File: src/rtl/pn_soma_driver_if.sv
// Config and event handshake bundle between an upstream controller and pn_soma_driver.
// Both channels transfer on a rising clock edge where valid and ready are both high.
interface pn_soma_driver_if;
    logic        cfg_valid;
    logic        cfg_ready;
    logic [31:0] cfg_data;
    logic        ev_valid;
    logic        ev_ready;
    logic [15:0] ev_interval;
    logic [15:0] ev_weight;

    modport master (
        output cfg_valid, cfg_data, ev_valid, ev_interval, ev_weight,
        input  cfg_ready, ev_ready
    );

    modport slave (
        input  cfg_valid, cfg_data, ev_valid, ev_interval, ev_weight,
        output cfg_ready, ev_ready
    );
endinterface

File: src/rtl/pn_soma_driver.sv
// Soma driver: loads a config word, queues spike events in a FIFO and issues them to the
// soma one per cycle, tracking absolute time and reporting soma fire times.
module pn_soma_driver #(
    parameter int DEPTH    = 4,
    parameter int CFG_HOLD = 2
) (
    input  logic                clk,
    input  logic                rst,
    pn_soma_driver_if.slave     bus,
    input  logic                stop_req,
    input  logic                kill_req,
    input  logic                soma_wait,
    input  logic [15:0]         soma_spike,
    output logic                en,
    output logic                kill,
    output logic [31:0]         W_DATA,
    output logic [15:0]         weight,
    output logic                fire_valid,
    output logic [15:0]         fire_time,
    output logic                busy,
    output logic [2:0]          dbg_state
);

    typedef enum logic [2:0] {
        S_IDLE   = 3'd0,
        S_CONFIG = 3'd1,
        S_RUN    = 3'd2,
        S_DRAIN  = 3'd3,
        S_KILL   = 3'd4
    } state_t;

    localparam int AW = $clog2(DEPTH);
    localparam int HW = (CFG_HOLD > 1) ? $clog2(CFG_HOLD) : 1;

    state_t          state, state_nx;
    logic [AW-1:0]   rd_ptr, wr_ptr;
    logic [AW:0]     count;
    logic [15:0]     mem_int [DEPTH];
    logic [15:0]     mem_wt  [DEPTH];
    logic [HW-1:0]   hold_cnt;
    logic [15:0]     t_now;
    logic [16:0]     fire_sum;

    logic fifo_full, fifo_empty, active;
    logic cfg_ready_c, ev_ready_c;
    logic load_cfg, issue, flush, set_en, clr_en, push, fire_hit;

    assign fifo_full  = (count == (AW+1)'(DEPTH));
    assign fifo_empty = (count == '0);
    assign active     = (state == S_RUN) || (state == S_DRAIN);
    assign push       = bus.ev_valid && ev_ready_c;
    assign fire_sum   = {1'b0, t_now} + {1'b0, soma_spike};
    assign fire_hit   = active && !kill_req && (soma_spike != 16'h0000);

    assign bus.cfg_ready = cfg_ready_c;
    assign bus.ev_ready  = ev_ready_c;
    assign busy          = (state != S_IDLE);
    assign dbg_state     = state;

    // kill_req overrides every other decision, including both handshakes.
    always_comb begin
        state_nx    = state;
        cfg_ready_c = 1'b0;
        ev_ready_c  = 1'b0;
        load_cfg    = 1'b0;
        issue       = 1'b0;
        flush       = 1'b0;
        set_en      = 1'b0;
        clr_en      = 1'b0;
        if (kill_req) begin
            state_nx = S_KILL;
            flush    = 1'b1;
        end else begin
            case (state)
                S_IDLE: begin
                    cfg_ready_c = 1'b1;
                    if (bus.cfg_valid) begin
                        load_cfg = 1'b1;
                        state_nx = S_CONFIG;
                    end
                end
                S_CONFIG: begin
                    if (hold_cnt == HW'(CFG_HOLD - 1)) begin
                        set_en   = 1'b1;
                        state_nx = S_RUN;
                    end
                end
                S_RUN: begin
                    ev_ready_c = !fifo_full;
                    issue      = !fifo_empty && !soma_wait;
                    if (stop_req) state_nx = S_DRAIN;
                end
                S_DRAIN: begin
                    issue = !fifo_empty && !soma_wait;
                    if (fifo_empty) begin
                        clr_en   = 1'b1;
                        state_nx = S_IDLE;
                    end
                end
                S_KILL:  state_nx = S_IDLE;
                default: state_nx = S_IDLE;
            endcase
        end
    end

    always_ff @(posedge clk or negedge rst) begin
        if (!rst) begin
            state      <= S_IDLE;
            en         <= 1'b0;
            kill       <= 1'b0;
            W_DATA     <= 32'h0;
            weight     <= 16'h0;
            fire_valid <= 1'b0;
            fire_time  <= 16'h0;
            hold_cnt   <= '0;
            t_now      <= 16'h0;
            rd_ptr     <= '0;
            wr_ptr     <= '0;
            count      <= '0;
        end else begin
            state <= state_nx;
            kill  <= flush;

            if (load_cfg)
                hold_cnt <= '0;
            else if (state == S_CONFIG)
                hold_cnt <= hold_cnt + HW'(1);

            if (load_cfg)
                W_DATA <= bus.cfg_data;
            else if (issue)
                W_DATA <= {16'h0000, mem_int[rd_ptr]};

            // Weight holds under back-pressure, otherwise it is a one-cycle pulse per issue.
            if (issue)
                weight <= mem_wt[rd_ptr];
            else if (flush || clr_en || !soma_wait)
                weight <= 16'h0;

            if (flush || clr_en)
                en <= 1'b0;
            else if (set_en)
                en <= 1'b1;

            if (flush)
                t_now <= 16'h0;
            else if (issue)
                t_now <= t_now + mem_int[rd_ptr];

            fire_valid <= fire_hit;
            if (fire_hit)
                fire_time <= fire_sum[16] ? 16'hFFFF : fire_sum[15:0];

            if (flush) begin
                rd_ptr <= '0;
                wr_ptr <= '0;
                count  <= '0;
            end else begin
                if (push)  wr_ptr <= wr_ptr + AW'(1);
                if (issue) rd_ptr <= rd_ptr + AW'(1);
                if (push && !issue)
                    count <= count + (AW+1)'(1);
                else if (issue && !push)
                    count <= count - (AW+1)'(1);
            end
        end
    end

    always_ff @(posedge clk) begin
        if (push) begin
            mem_int[wr_ptr] <= bus.ev_interval;
            mem_wt[wr_ptr]  <= bus.ev_weight;
        end
    end

endmodule

File: src/flat_wrapper.sv
// flat-port wrapper written by rule: the top's interface ports become plain ports
module pn_soma_driver_flat 
#(
    parameter int DEPTH    = 4,
    parameter int CFG_HOLD = 2
)
  (clk, rst, stop_req, kill_req, soma_wait, soma_spike, en, kill, W_DATA, weight, fire_valid, fire_time, busy, dbg_state, bus_cfg_valid, bus_cfg_data, bus_ev_valid, bus_ev_interval, bus_ev_weight, bus_cfg_ready, bus_ev_ready);
  pn_soma_driver_if bus_i ();
  input  logic clk;
  input  logic rst;
  input  logic stop_req;
  input  logic kill_req;
  input  logic soma_wait;
  input  logic [15:0] soma_spike;
  output logic en;
  output logic kill;
  output logic [31:0] W_DATA;
  output logic [15:0] weight;
  output logic fire_valid;
  output logic [15:0] fire_time;
  output logic busy;
  output logic [2:0] dbg_state;
  input wire logic [$bits(bus_i.cfg_valid)-1:0] bus_cfg_valid;
  input wire logic [$bits(bus_i.cfg_data)-1:0] bus_cfg_data;
  input wire logic [$bits(bus_i.ev_valid)-1:0] bus_ev_valid;
  input wire logic [$bits(bus_i.ev_interval)-1:0] bus_ev_interval;
  input wire logic [$bits(bus_i.ev_weight)-1:0] bus_ev_weight;
  output wire logic [$bits(bus_i.cfg_ready)-1:0] bus_cfg_ready;
  output wire logic [$bits(bus_i.ev_ready)-1:0] bus_ev_ready;
  assign bus_i.cfg_valid = bus_cfg_valid;
  assign bus_i.cfg_data = bus_cfg_data;
  assign bus_i.ev_valid = bus_ev_valid;
  assign bus_i.ev_interval = bus_ev_interval;
  assign bus_i.ev_weight = bus_ev_weight;
  assign bus_cfg_ready = bus_i.cfg_ready;
  assign bus_ev_ready = bus_i.ev_ready;
  pn_soma_driver #(.DEPTH(DEPTH), .CFG_HOLD(CFG_HOLD)) u_core (.clk(clk), .rst(rst), .bus(bus_i), .stop_req(stop_req), .kill_req(kill_req), .soma_wait(soma_wait), .soma_spike(soma_spike), .en(en), .kill(kill), .W_DATA(W_DATA), .weight(weight), .fire_valid(fire_valid), .fire_time(fire_time), .busy(busy), .dbg_state(dbg_state));
endmodule
File: config.mk
export PLATFORM = asap7
export DESIGN_NAME = pn_soma_driver_flat
export DESIGN_NICKNAME = d
export VERILOG_FILES = /design/src/rtl/pn_soma_driver_if.sv /design/src/rtl/pn_soma_driver.sv /design/src/flat_wrapper.sv
export SDC_FILE = /design/constraint.sdc
export NUM_CORES = 1
export LEC_CHECK = 0
export BUFFER_PORTS_ARGS = -buffer_cell BUFx4_ASAP7_75t_R
export CAP_MARGIN = 30
export CELL_PAD_IN_SITES_DETAIL_PLACEMENT = 2
export CELL_PAD_IN_SITES_GLOBAL_PLACEMENT = 2
export CORE_MARGIN = 3
export CORE_UTILIZATION = 39
export CORNER = TC
export DETAILED_ROUTE_END_ITERATION = 8
export PLACE_DENSITY_LB_ADDON = 0.1
export SYNTH_ARGS = -nofsm -noshare
export SYNTH_HDL_FRONTEND = slang
export SYNTH_SLANG_ARGS = --single-unit
export TNS_END_PERCENT = 50
File: constraint.sdc
# times in ps, capacitances in fF
create_clock -name clk -period 640 [get_ports clk]
set_input_delay 32 -clock clk [delete_from_list [all_inputs] [get_ports clk]]
set_output_delay 32 -clock clk [all_outputs]
set_load 2 [all_outputs]
Word level (Yosys, flattened, before mapping). Memories as Yosys holds them, arrays and structs flattened. Index checks and enable logic that the tools add are counted.

Register bits after elaboration: 94. Latch bits: 0. RAM bits: 128. Bits in read-only memories: 0. Input port bits: 87. Output and inout port bits: 73. Word-level logic and storage cells: 99. Memories: 2.

Add/subtract/negate cells: 7. Multipliers: 0. Divide/modulo/power cells: 0. $lt $le $gt $ge: 0. Equal/unequal tests: 8. Shifts and indexed selects: 0. Multiplexer cells: 42. Bitwise gates (word level): 0. Reductions and logical operators: 28.

Memory list: u_core.mem_int (depth 4, bits a word 16, read ports 1, clocked after memory_dff 0, wr ports 1, RTL line pn_soma_driver.sv:38) `logic [15:0] mem_int [DEPTH];`; u_core.mem_wt (depth 4, bits a word 16, read ports 1, clocked after memory_dff 0, wr ports 1, RTL line pn_soma_driver.sv:39) `logic [15:0] mem_wt [DEPTH];`.

Operators with widths (count): $mux W16 (5); $mux W32 (2); $mux W3 (8); $mux W1 (22); $add A16 B16 Y17 (1); $add A16 B16 Y16 (1); $reduce_bool A16 Y1 (1); $pmux W3 S4 (1); $reduce_bool A2 Y1 (6); $mux W2 (4); $eq A3 B2 Y1 const B (2); $logic_and A1 B1 Y1 (6); $logic_not A1 Y1 (6); $logic_not A3 Y1 (2); $ne A3 B2 Y1 const B (2); $ne A3 B3 Y1 const B (2); $reduce_bool A3 Y1 (2); $add A2 B1 Y2 const B (2); $reduce_and A4 Y1 (1); $add A3 B1 Y3 const B (1); $eq A3 B1 Y1 const B (1); $eq A3 B3 Y1 const B (1); $logic_or A1 B1 Y1 (3); $sub A3 B1 Y3 const B (1); other kinds (2) (2).

Depth between registers and ports, before layout. Gate-level depths: netlist (run 1).

Depth in word-level cells: 10. Gate-level depth with buffers: 14. Gate-level depth less buffers: 13.

Worst setup path before layout (run 1). Ideal clock, no wire load.

Kind: reg2reg. Start: register u_core.rd_ptr[1]. End: register u_core.t_now[14]. Library setup time: 19.1 ps. Arrival time: 464.8 ps. Required time: 620.9 ps. Slack: 156.1 ps. Stages on the path, launching flop included: 15. Buffers on the path: 2. Clock period less this slack: 483.9 ps. Cells stage by stage: DFFASRHQNx1 -> BUFx12f -> BUFx6f -> OA211x2 -> OR2x2 -> FAx1 -> NAND2x1 -> OA31x2 -> AO32x1 -> AO31x2 -> AO221x1 -> AO21x1 -> XOR2x2 -> AND3x1 -> AO21x1.

Cells in the longest elaborated chain, start to end: 4.

RTL lines: from (decl) (RTL line pn_soma_driver.sv:36) `logic [AW-1:0] rd_ptr, wr_ptr;`; from (signal assigned) (RTL line pn_soma_driver.sv:160) `if (issue) rd_ptr <= rd_ptr + AW'(1);`; $mem_v2 Z4 W16; $add A16 B16 Y16 (RTL line pn_soma_driver.sv:148) `t_now <= t_now + mem_int[rd_ptr];`; $mux W16 (RTL line pn_soma_driver.sv:147) `else if (issue)`; $mux W16 (RTL line pn_soma_driver.sv:145) `if (flush)`; to (signal assigned) (RTL line pn_soma_driver.sv:148); to (decl) (RTL line pn_soma_driver.sv:41) `logic [15:0] t_now;`.

No other way between the ends. The select of a mux whose other input is x is not followed. A chain may end at the register's enable or synchronous reset.

Final worst setup path (run 1). Same ends and word-level chain as after synthesis.

==> flow_summary.ini, run 1 <==
[run_status]
outcome = finished, final reports clean

[synthesis]
ys_seq_elements = 222
synth_compound_area_frac = 0.2459
syn_area_sq_um = 167.8
avgSynthCellArea_sq_um = 0.1338
yosysWarnings = 1
synth_comb_area_leader = compound AO/OA/AOI/OAI gates
synth_fa_ha_area_frac = 0.02007
async_reset_ff_frac = 0.4234
synth_cell_types = 43
synthFlopType = DFFHQNx1
synthXorXnorAreaFrac = 0.05448
netlist_instances = 1254
seq_area_frac_synth = 0.4348
synth-simple-area-share = 0.1646

[timing]
post-route-period-util = 0.8418
fmax_mhz = 1856
period_needed_ps = 538.7
setup_tns_ps = 0
max_slew.worst_pin.slew_ps = 227.8
hold_viol_final = 0
setup_viol = 0
slew_violations = 0
relSlewSlack = 0.2880
skew_ps = 9.645
rsz0062_at_grt = false

[clock_tree]
cts_tree = done
clk_pin_slew_ps = 17
ctsHtreeMaxLevel = 1
cts-root-buf = BUFx4
cts_setup_buffers = 0
cts_sinks = 222
clkLatencyLatePin_ps = 106
cts_buffer_depth = 3
cts_buffers = 28
hold_buffers = 243

[min_path]
hold_class = input pin to asynchronous set/reset pin

[worst_setup_path]
crit_start = u_core.rd_ptr[1]
reg2reg_from = u_core.rd_ptr[1]
path_cells = BUFx3, NOR2x1, AO21x1, AO21x1, OA211x2, OR2x2, AO221x1, AO21x1, XOR2x2, AND3x1, AO21x1
r2r_slack_ps = 101
cpMaxStageDelayCell = DFFASRHQNx1
path_class = flop to flop
endpoint = u_core.t_now[14]
reg2reg_depth = 11
cpPeakStageDelay_ps = 92
worstSetupStartpointType = flop
cp_max_fo = 52
cp_common_cell = AO21x1
cp_data_required_time_ps = 723
r2r_end = u_core.t_now[14]
end_kind = flop
cp.arrival_ps = 622

[global_routing]
grt-ovfl-total = 0
first_global_vias = 13080
grt_pass1_wl_microns = 7592
grt_max_degree = 70
grt_usage = 0.08293

[drt]
wl_per_cell_microns = 2.705
wl_m2_microns = 1931
drc = 0
wl_m4_microns = 396
top_layer = M5
ant_nets = 0
viasPerCell = 6.987
drt_iter0_drc = 219
wl_m3_microns = 2587
routed_wl_microns = 5110
vias = 13200
drt_first_pass_iters = 4

[run]
maxCapViolations = 0

[placement]
gp_congestion = 0.5565
port_buffers = 159
dp.final_hpwl_microns = 3338
place_inst = 1592
placed_cell_area_sq_um = 187.8

[floorplan]
die_y_microns = 26.74
die_x_microns = 26.74
start_util = 0.4006
core_sq_um = 418.8
num_rows = 75
die-area_sq_um = 715.1
pin_count = 160

[pwr]
p_leak_nw = 195.0
power_density_nw_per_um2 = 5277
total_power_w = 0.001127
ir_worst_vdd_v = 0.001600

[layout]
areaGrowthSynthToFinish_pct = 27.33
layout.cells.non_filler = 1889
drive_gt1_frac = 0.3899
fin_nets = 1808
antenna_cells = 0
fin_area_sq_um = 213.6
## stage by stage
stage	worst slack, ps	hold WS [ps]	utilization
detailed placement	112.9	54.66	0.4483
floorplan	156.1	10.84	-
global route	87.70	0.08649	0.5101
CTS	104.6	0.2889	0.5090
global placement	124.2	54.60	0.4483
finish	101.3	5.643	0.5101
## registers in the layout, indices dropped and copies added (netlist names), 2 cells and up
signal	flops
u_core.t_now	16
u_core.dbg_state	3
u_core.W_DATA	32
u_core.mem_wt	64
u_core.rd_ptr	2
u_core.weight	16
u_core.fire_time	16
u_core.count	3
u_core.mem_int	64
u_core.wr_ptr	2
## cells by family after synthesis
logic type      count (synthesis)
compound gates                394
xor+xnor                       57
fa+ha+maj                      24
buf+inv                       244
flops                         222
other cells                     1
simple gates                  312
## placed cells by master (no fill, tap or decap), types with 3 or more instances in the layout
| cell type | instances |
|---|---|
| DFFASRHQNx1 | 94 |
| XOR2x2 | 9 |
| TIEHIx1 | 94 |
| FAx1 | 3 |
| OA21x2 | 21 |
| AND3x1 | 28 |
| NAND2x1 | 55 |
| OR4x1 | 4 |
| AND2x2 | 29 |
| NOR2x1 | 157 |
| OAI21x1 | 11 |
| AOI21x1 | 6 |
| XNOR2x2 | 48 |
| AO221x1 | 3 |
| OR3x1 | 16 |
| INVx1 | 167 |
| AO211x2 | 3 |
| OA211x2 | 52 |
| AO22x1 | 3 |
| BUFx4 | 162 |
| AO21x1 | 216 |
| OR2x2 | 16 |
| OR5x1 | 3 |
| BUFx3 | 9 |
| DFFHQNx1 | 128 |
| AOI22x1 | 15 |
| BUFx8 | 26 |
| AO31x2 | 3 |
| BUFx2 | 248 |
| AO32x1 | 51 |
| BUFx6f | 4 |
| MAJx2 | 21 |
| BUFx4f | 12 |
## routing by layer
layer / vias up / global-route usage
M1: 5046 / -
M2: 7487 / 0.1749
M3: 538 / 0.1809
M4: 127 / 0.02331
M5: 0 / 0.02019
M6: 0 / 0
M7: - / 0
## Yosys cell counts (6+ instances only)
library cell,number,area [sq um]
NOR2x1,157,13.73
XNOR2x2,48,7.698
AND2x2,29,2.537
OA211x2,52,6.065
XOR2x2,9,1.443
INVx1,165,7.217
OA21x2,21,2.143
AO21x1,216,18.90
OR2x2,16,1.400
AO32x1,51,5.949
MAJx2,21,2.756
NAND2x1,55,4.811
OAI21x1,11,1.283
OR3x1,16,1.400
BUFx2,70,5.103
AND3x1,28,2.449
DFFHQNx1,128,37.32
DFFASRHQNx1,94,35.63
AOI21x1,6,0.6998
AOI22x1,15,2.187
## critical path, delay by kind of cell (launching register included)
family	cells	cell delay, ps
buf+inv	1	77
compound gates	6	196
simple gates	3	84
xor+xnor	1	36
flops	1	92
## where the power goes
part / switching (W) / total [W] / leakage [nW] / internal [W]
Clock: 0.000159 / 0.000364 / 9.64 / 0.000205
Sequential: 0.0000242 / 0.000448 / 42.5 / 0.000424
Combinational: 0.000143 / 0.000315 / 143 / 0.000172
Total: 0.000326 / 0.00113 / 195 / 0.000801
## how the worst min path moves through the flow
stage,end,slack (ps),cells past startpoint
final,u_core.fire_time[10],6,5
after global routing,u_core.W_DATA[27],0.09,5
after CTS,u_core.fire_time[1],0.3,6
after detailed placement,u_core.kill,55,1
after global placement,u_core.kill,55,1
after floorplan,u_core.W_DATA[0],11,0
## cell type report
cell class / count / area [sq um]
inverters: 167 / 7.334
clock inverters: 5 / 0.5832
flip-flops and latches: 222 / 72.96
multi-input cells: 787 / 81.39
fillers: 2775 / 205.2
repair buffers: 418 / 35.88
clock buffers: 46 / 7.013
well taps: 150 / 4.374
tie cells: 94 / 4.112
Power figures use the tool's default switching activity.
==> run 2: changes to the inputs <==
- CORE_UTILIZATION: 39 -> 35
- clock period: 640 -> 439 ps (I/O delays scaled with it)
==> run 2 against run 1 <==
Net effect: the flow now finishes with violations (negative setup slack); cell count is 0.58% lower; flip-flop and latch count stayed put; sequential share of layout area up 0.070 points; clock skew is 0.69 ps lower; combinational power grew 49%; critical path type unchanged; highest routed layer unchanged.
==> flow_summary.ini, run 2 (same netlist as run 1, synthesis figures left out) <==
[run_status]
outcome = finished with violations
violations = negative setup slack

[drt]
wl_m2_microns = 1993
routed_wl_microns = 4740
ant_nets = 0
wl_per_cell_microns = 2.524
drt_iter0_drc = 299
wl_m4_microns = 262
drc = 0
vias = 12950
viasPerCell = 6.897
wl_m3_microns = 2286
drt_first_pass_iters = 4

[pwr]
ir_worst_vdd_v = 0.004648
power_density_nw_per_um2 = 7423
p_leak_nw = 200.8

[worst_setup_path]
cpMaxStageDelayCell = DFFASRHQNx1
reg2reg_from = u_core.rd_ptr[1]
cp.arrival_ps = 537
cp_max_fo = 10
path_class = flop to flop
cpPeakStageDelay_ps = 65
end_kind = flop
cp_common_cell = AO21x1
cp_data_required_time_ps = 505
path_cells = BUFx6f, NAND2x1, OA211x2, OA21x2, FAx1, INVx1, OR3x1, AO32x1, AO31x2, AO221x1, AO21x1, XOR2x2, AND3x1, AO21x1
path_delay_family = compound AO/OA/AOI/OAI gates
worstSetupStartpointType = flop
cp_num_buf_inv = 2
r2r_slack_ps = -32
r2r_end = u_core.t_now[14]
reg2reg_depth = 14

[timing]
fmax_mhz = 2122
hold_viol_final = 0
post-route-period-util = 1.073
setup_viol = 6
max_slew.worst_pin.slew_ps = 251.9
relSlewSlack = 0.2129
worst_slack_ps = -32.18
setup_tns_ps = -108.7
period_needed_ps = 471.2
skew_ps = 8.957
slew_violations = 0
rsz0062_at_grt = true

[layout]
reg_top3 = u_core.mem_int x64, u_core.mem_wt x64, u_core.W_DATA x32
multi_input_area_sq_um = 81.40
areaGrowthSynthToFinish_pct = 27.07
fillers = 2993
antenna_cells = 0
fin_nets = 1799
final_common_cell = AO21x1
final-seq-area_sq_um = 72.96
drive_gt1_frac = 0.3853
layout_common_cells = 215 x AO21x1, 187 x BUFx2, 163 x INVx1, 159 x BUFx4, 157 x NOR2x1
layout.cells.non_filler = 1878

[placement]
port_buffers = 159
place_inst = 1662
pre_cts_ws_ps = -30.94
gp_congestion = 0.5501
dp.final_hpwl_microns = 3376

[floorplan]
num_rows = 80
die_y_microns = 27.89
start_util = 0.3552
pin_count = 160
die_x_microns = 27.89
die-area_sq_um = 778.1
core_sq_um = 472.4

[run]
maxCapViolations = 0

[clock_tree]
cts_sinks = 222
cts_buffer_depth = 3
clkLatencyLatePin_ps = 86
clk_pin_slew_ps = 18
cts_tree = done
ctsHtreeMaxLevel = 1
cts_buffers = 15
cts-root-buf = BUFx8

[global_routing]
grt-ovfl-total = 0
grt_usage = 0.07147
first_global_vias = 12480
grt_max_degree = 88
grt_pass1_wl_microns = 7139

[min_path]
hold_class = input pin to asynchronous set/reset pin
run 2: routing by layer:
layer / vias to the layer above / global-route usage / part of all wire
M7: - / 0 / 0
M4: 120 / 0.01533 / 0.055
M5: 0 / 0.01714 / 0.042
M1: 5016 / - / -
M6: 0 / 0 / 0
M2: 7389 / 0.1612 / 0.42
M3: 427 / 0.1510 / 0.48
run 2: power breakdown:
part           internal [W]  switching [W]
clock              0.000230       0.000230
combinational      0.000265       0.000205
sequential         0.000618      0.0000342
total               0.00111       0.000469
run 2: how the worst max path moves through the flow:
| stage | slack, ps | depth (start not counted) | startpoint | to |
|---|---|---|---|---|
| 2_1_floorplan | -45 | 14 | u_core.rd_ptr[1] | u_core.t_now[14] |
| 3_3_place_gp | -19 | 14 | u_core.rd_ptr[1] | u_core.t_now[14] |
| 3_5_place_dp | -31 | 14 | u_core.rd_ptr[1] | u_core.t_now[14] |
| 4_1_cts | -30 | 13 | u_core.rd_ptr[0] | u_core.t_now[14] |
| 5_1_grt | -47 | 14 | u_core.rd_ptr[1] | u_core.t_now[14] |
| 6_report | -32 | 14 | u_core.rd_ptr[1] | u_core.t_now[14] |
run 2: through the flow:
stage | util | instance area [sq um] | hold slack, ps | power (W)
final | 0.4513 | 213.2 | 1.386 | 0.001583
after global routing | 0.4513 | 213.2 | -0.7722 | 0.001639
after CTS | 0.4495 | 212.3 | 0.06342 | 0.001595
after detailed placement | 0.4101 | 193.7 | 44.89 | 0.001103
after global placement | 0.4101 | 193.7 | 44.39 | 0.001098
after floorplan | - | 171.9 | 0.7873 | 0.0009393
run 2: layout make-up:
class	instances	area share
Clock buffer	18	0.02181
Tie cell	94	0.01928
Inverter	167	0.03453
Sequential cell	222	0.3422
Tap cell	160	0.02188
Clock inverter	8	0.003488
Timing Repair Buffer	422	0.1750
Multi-Input combinational cell	787	0.3818
run 2: tightest hold or removal path, delay by kind of cell:
family,cells,cell delay [ps]
buffers and inverters,3,99
run 2: what timing repair did:
action                     4_1_cts  5_1_grt
setup endpoints to repair        3       18
gates cloned                     0        0
setup buffers                    3        1
resized for setup                0        6
hold endpoints to repair       285       12
pin swaps                       12        1
hold buffers                   178        8
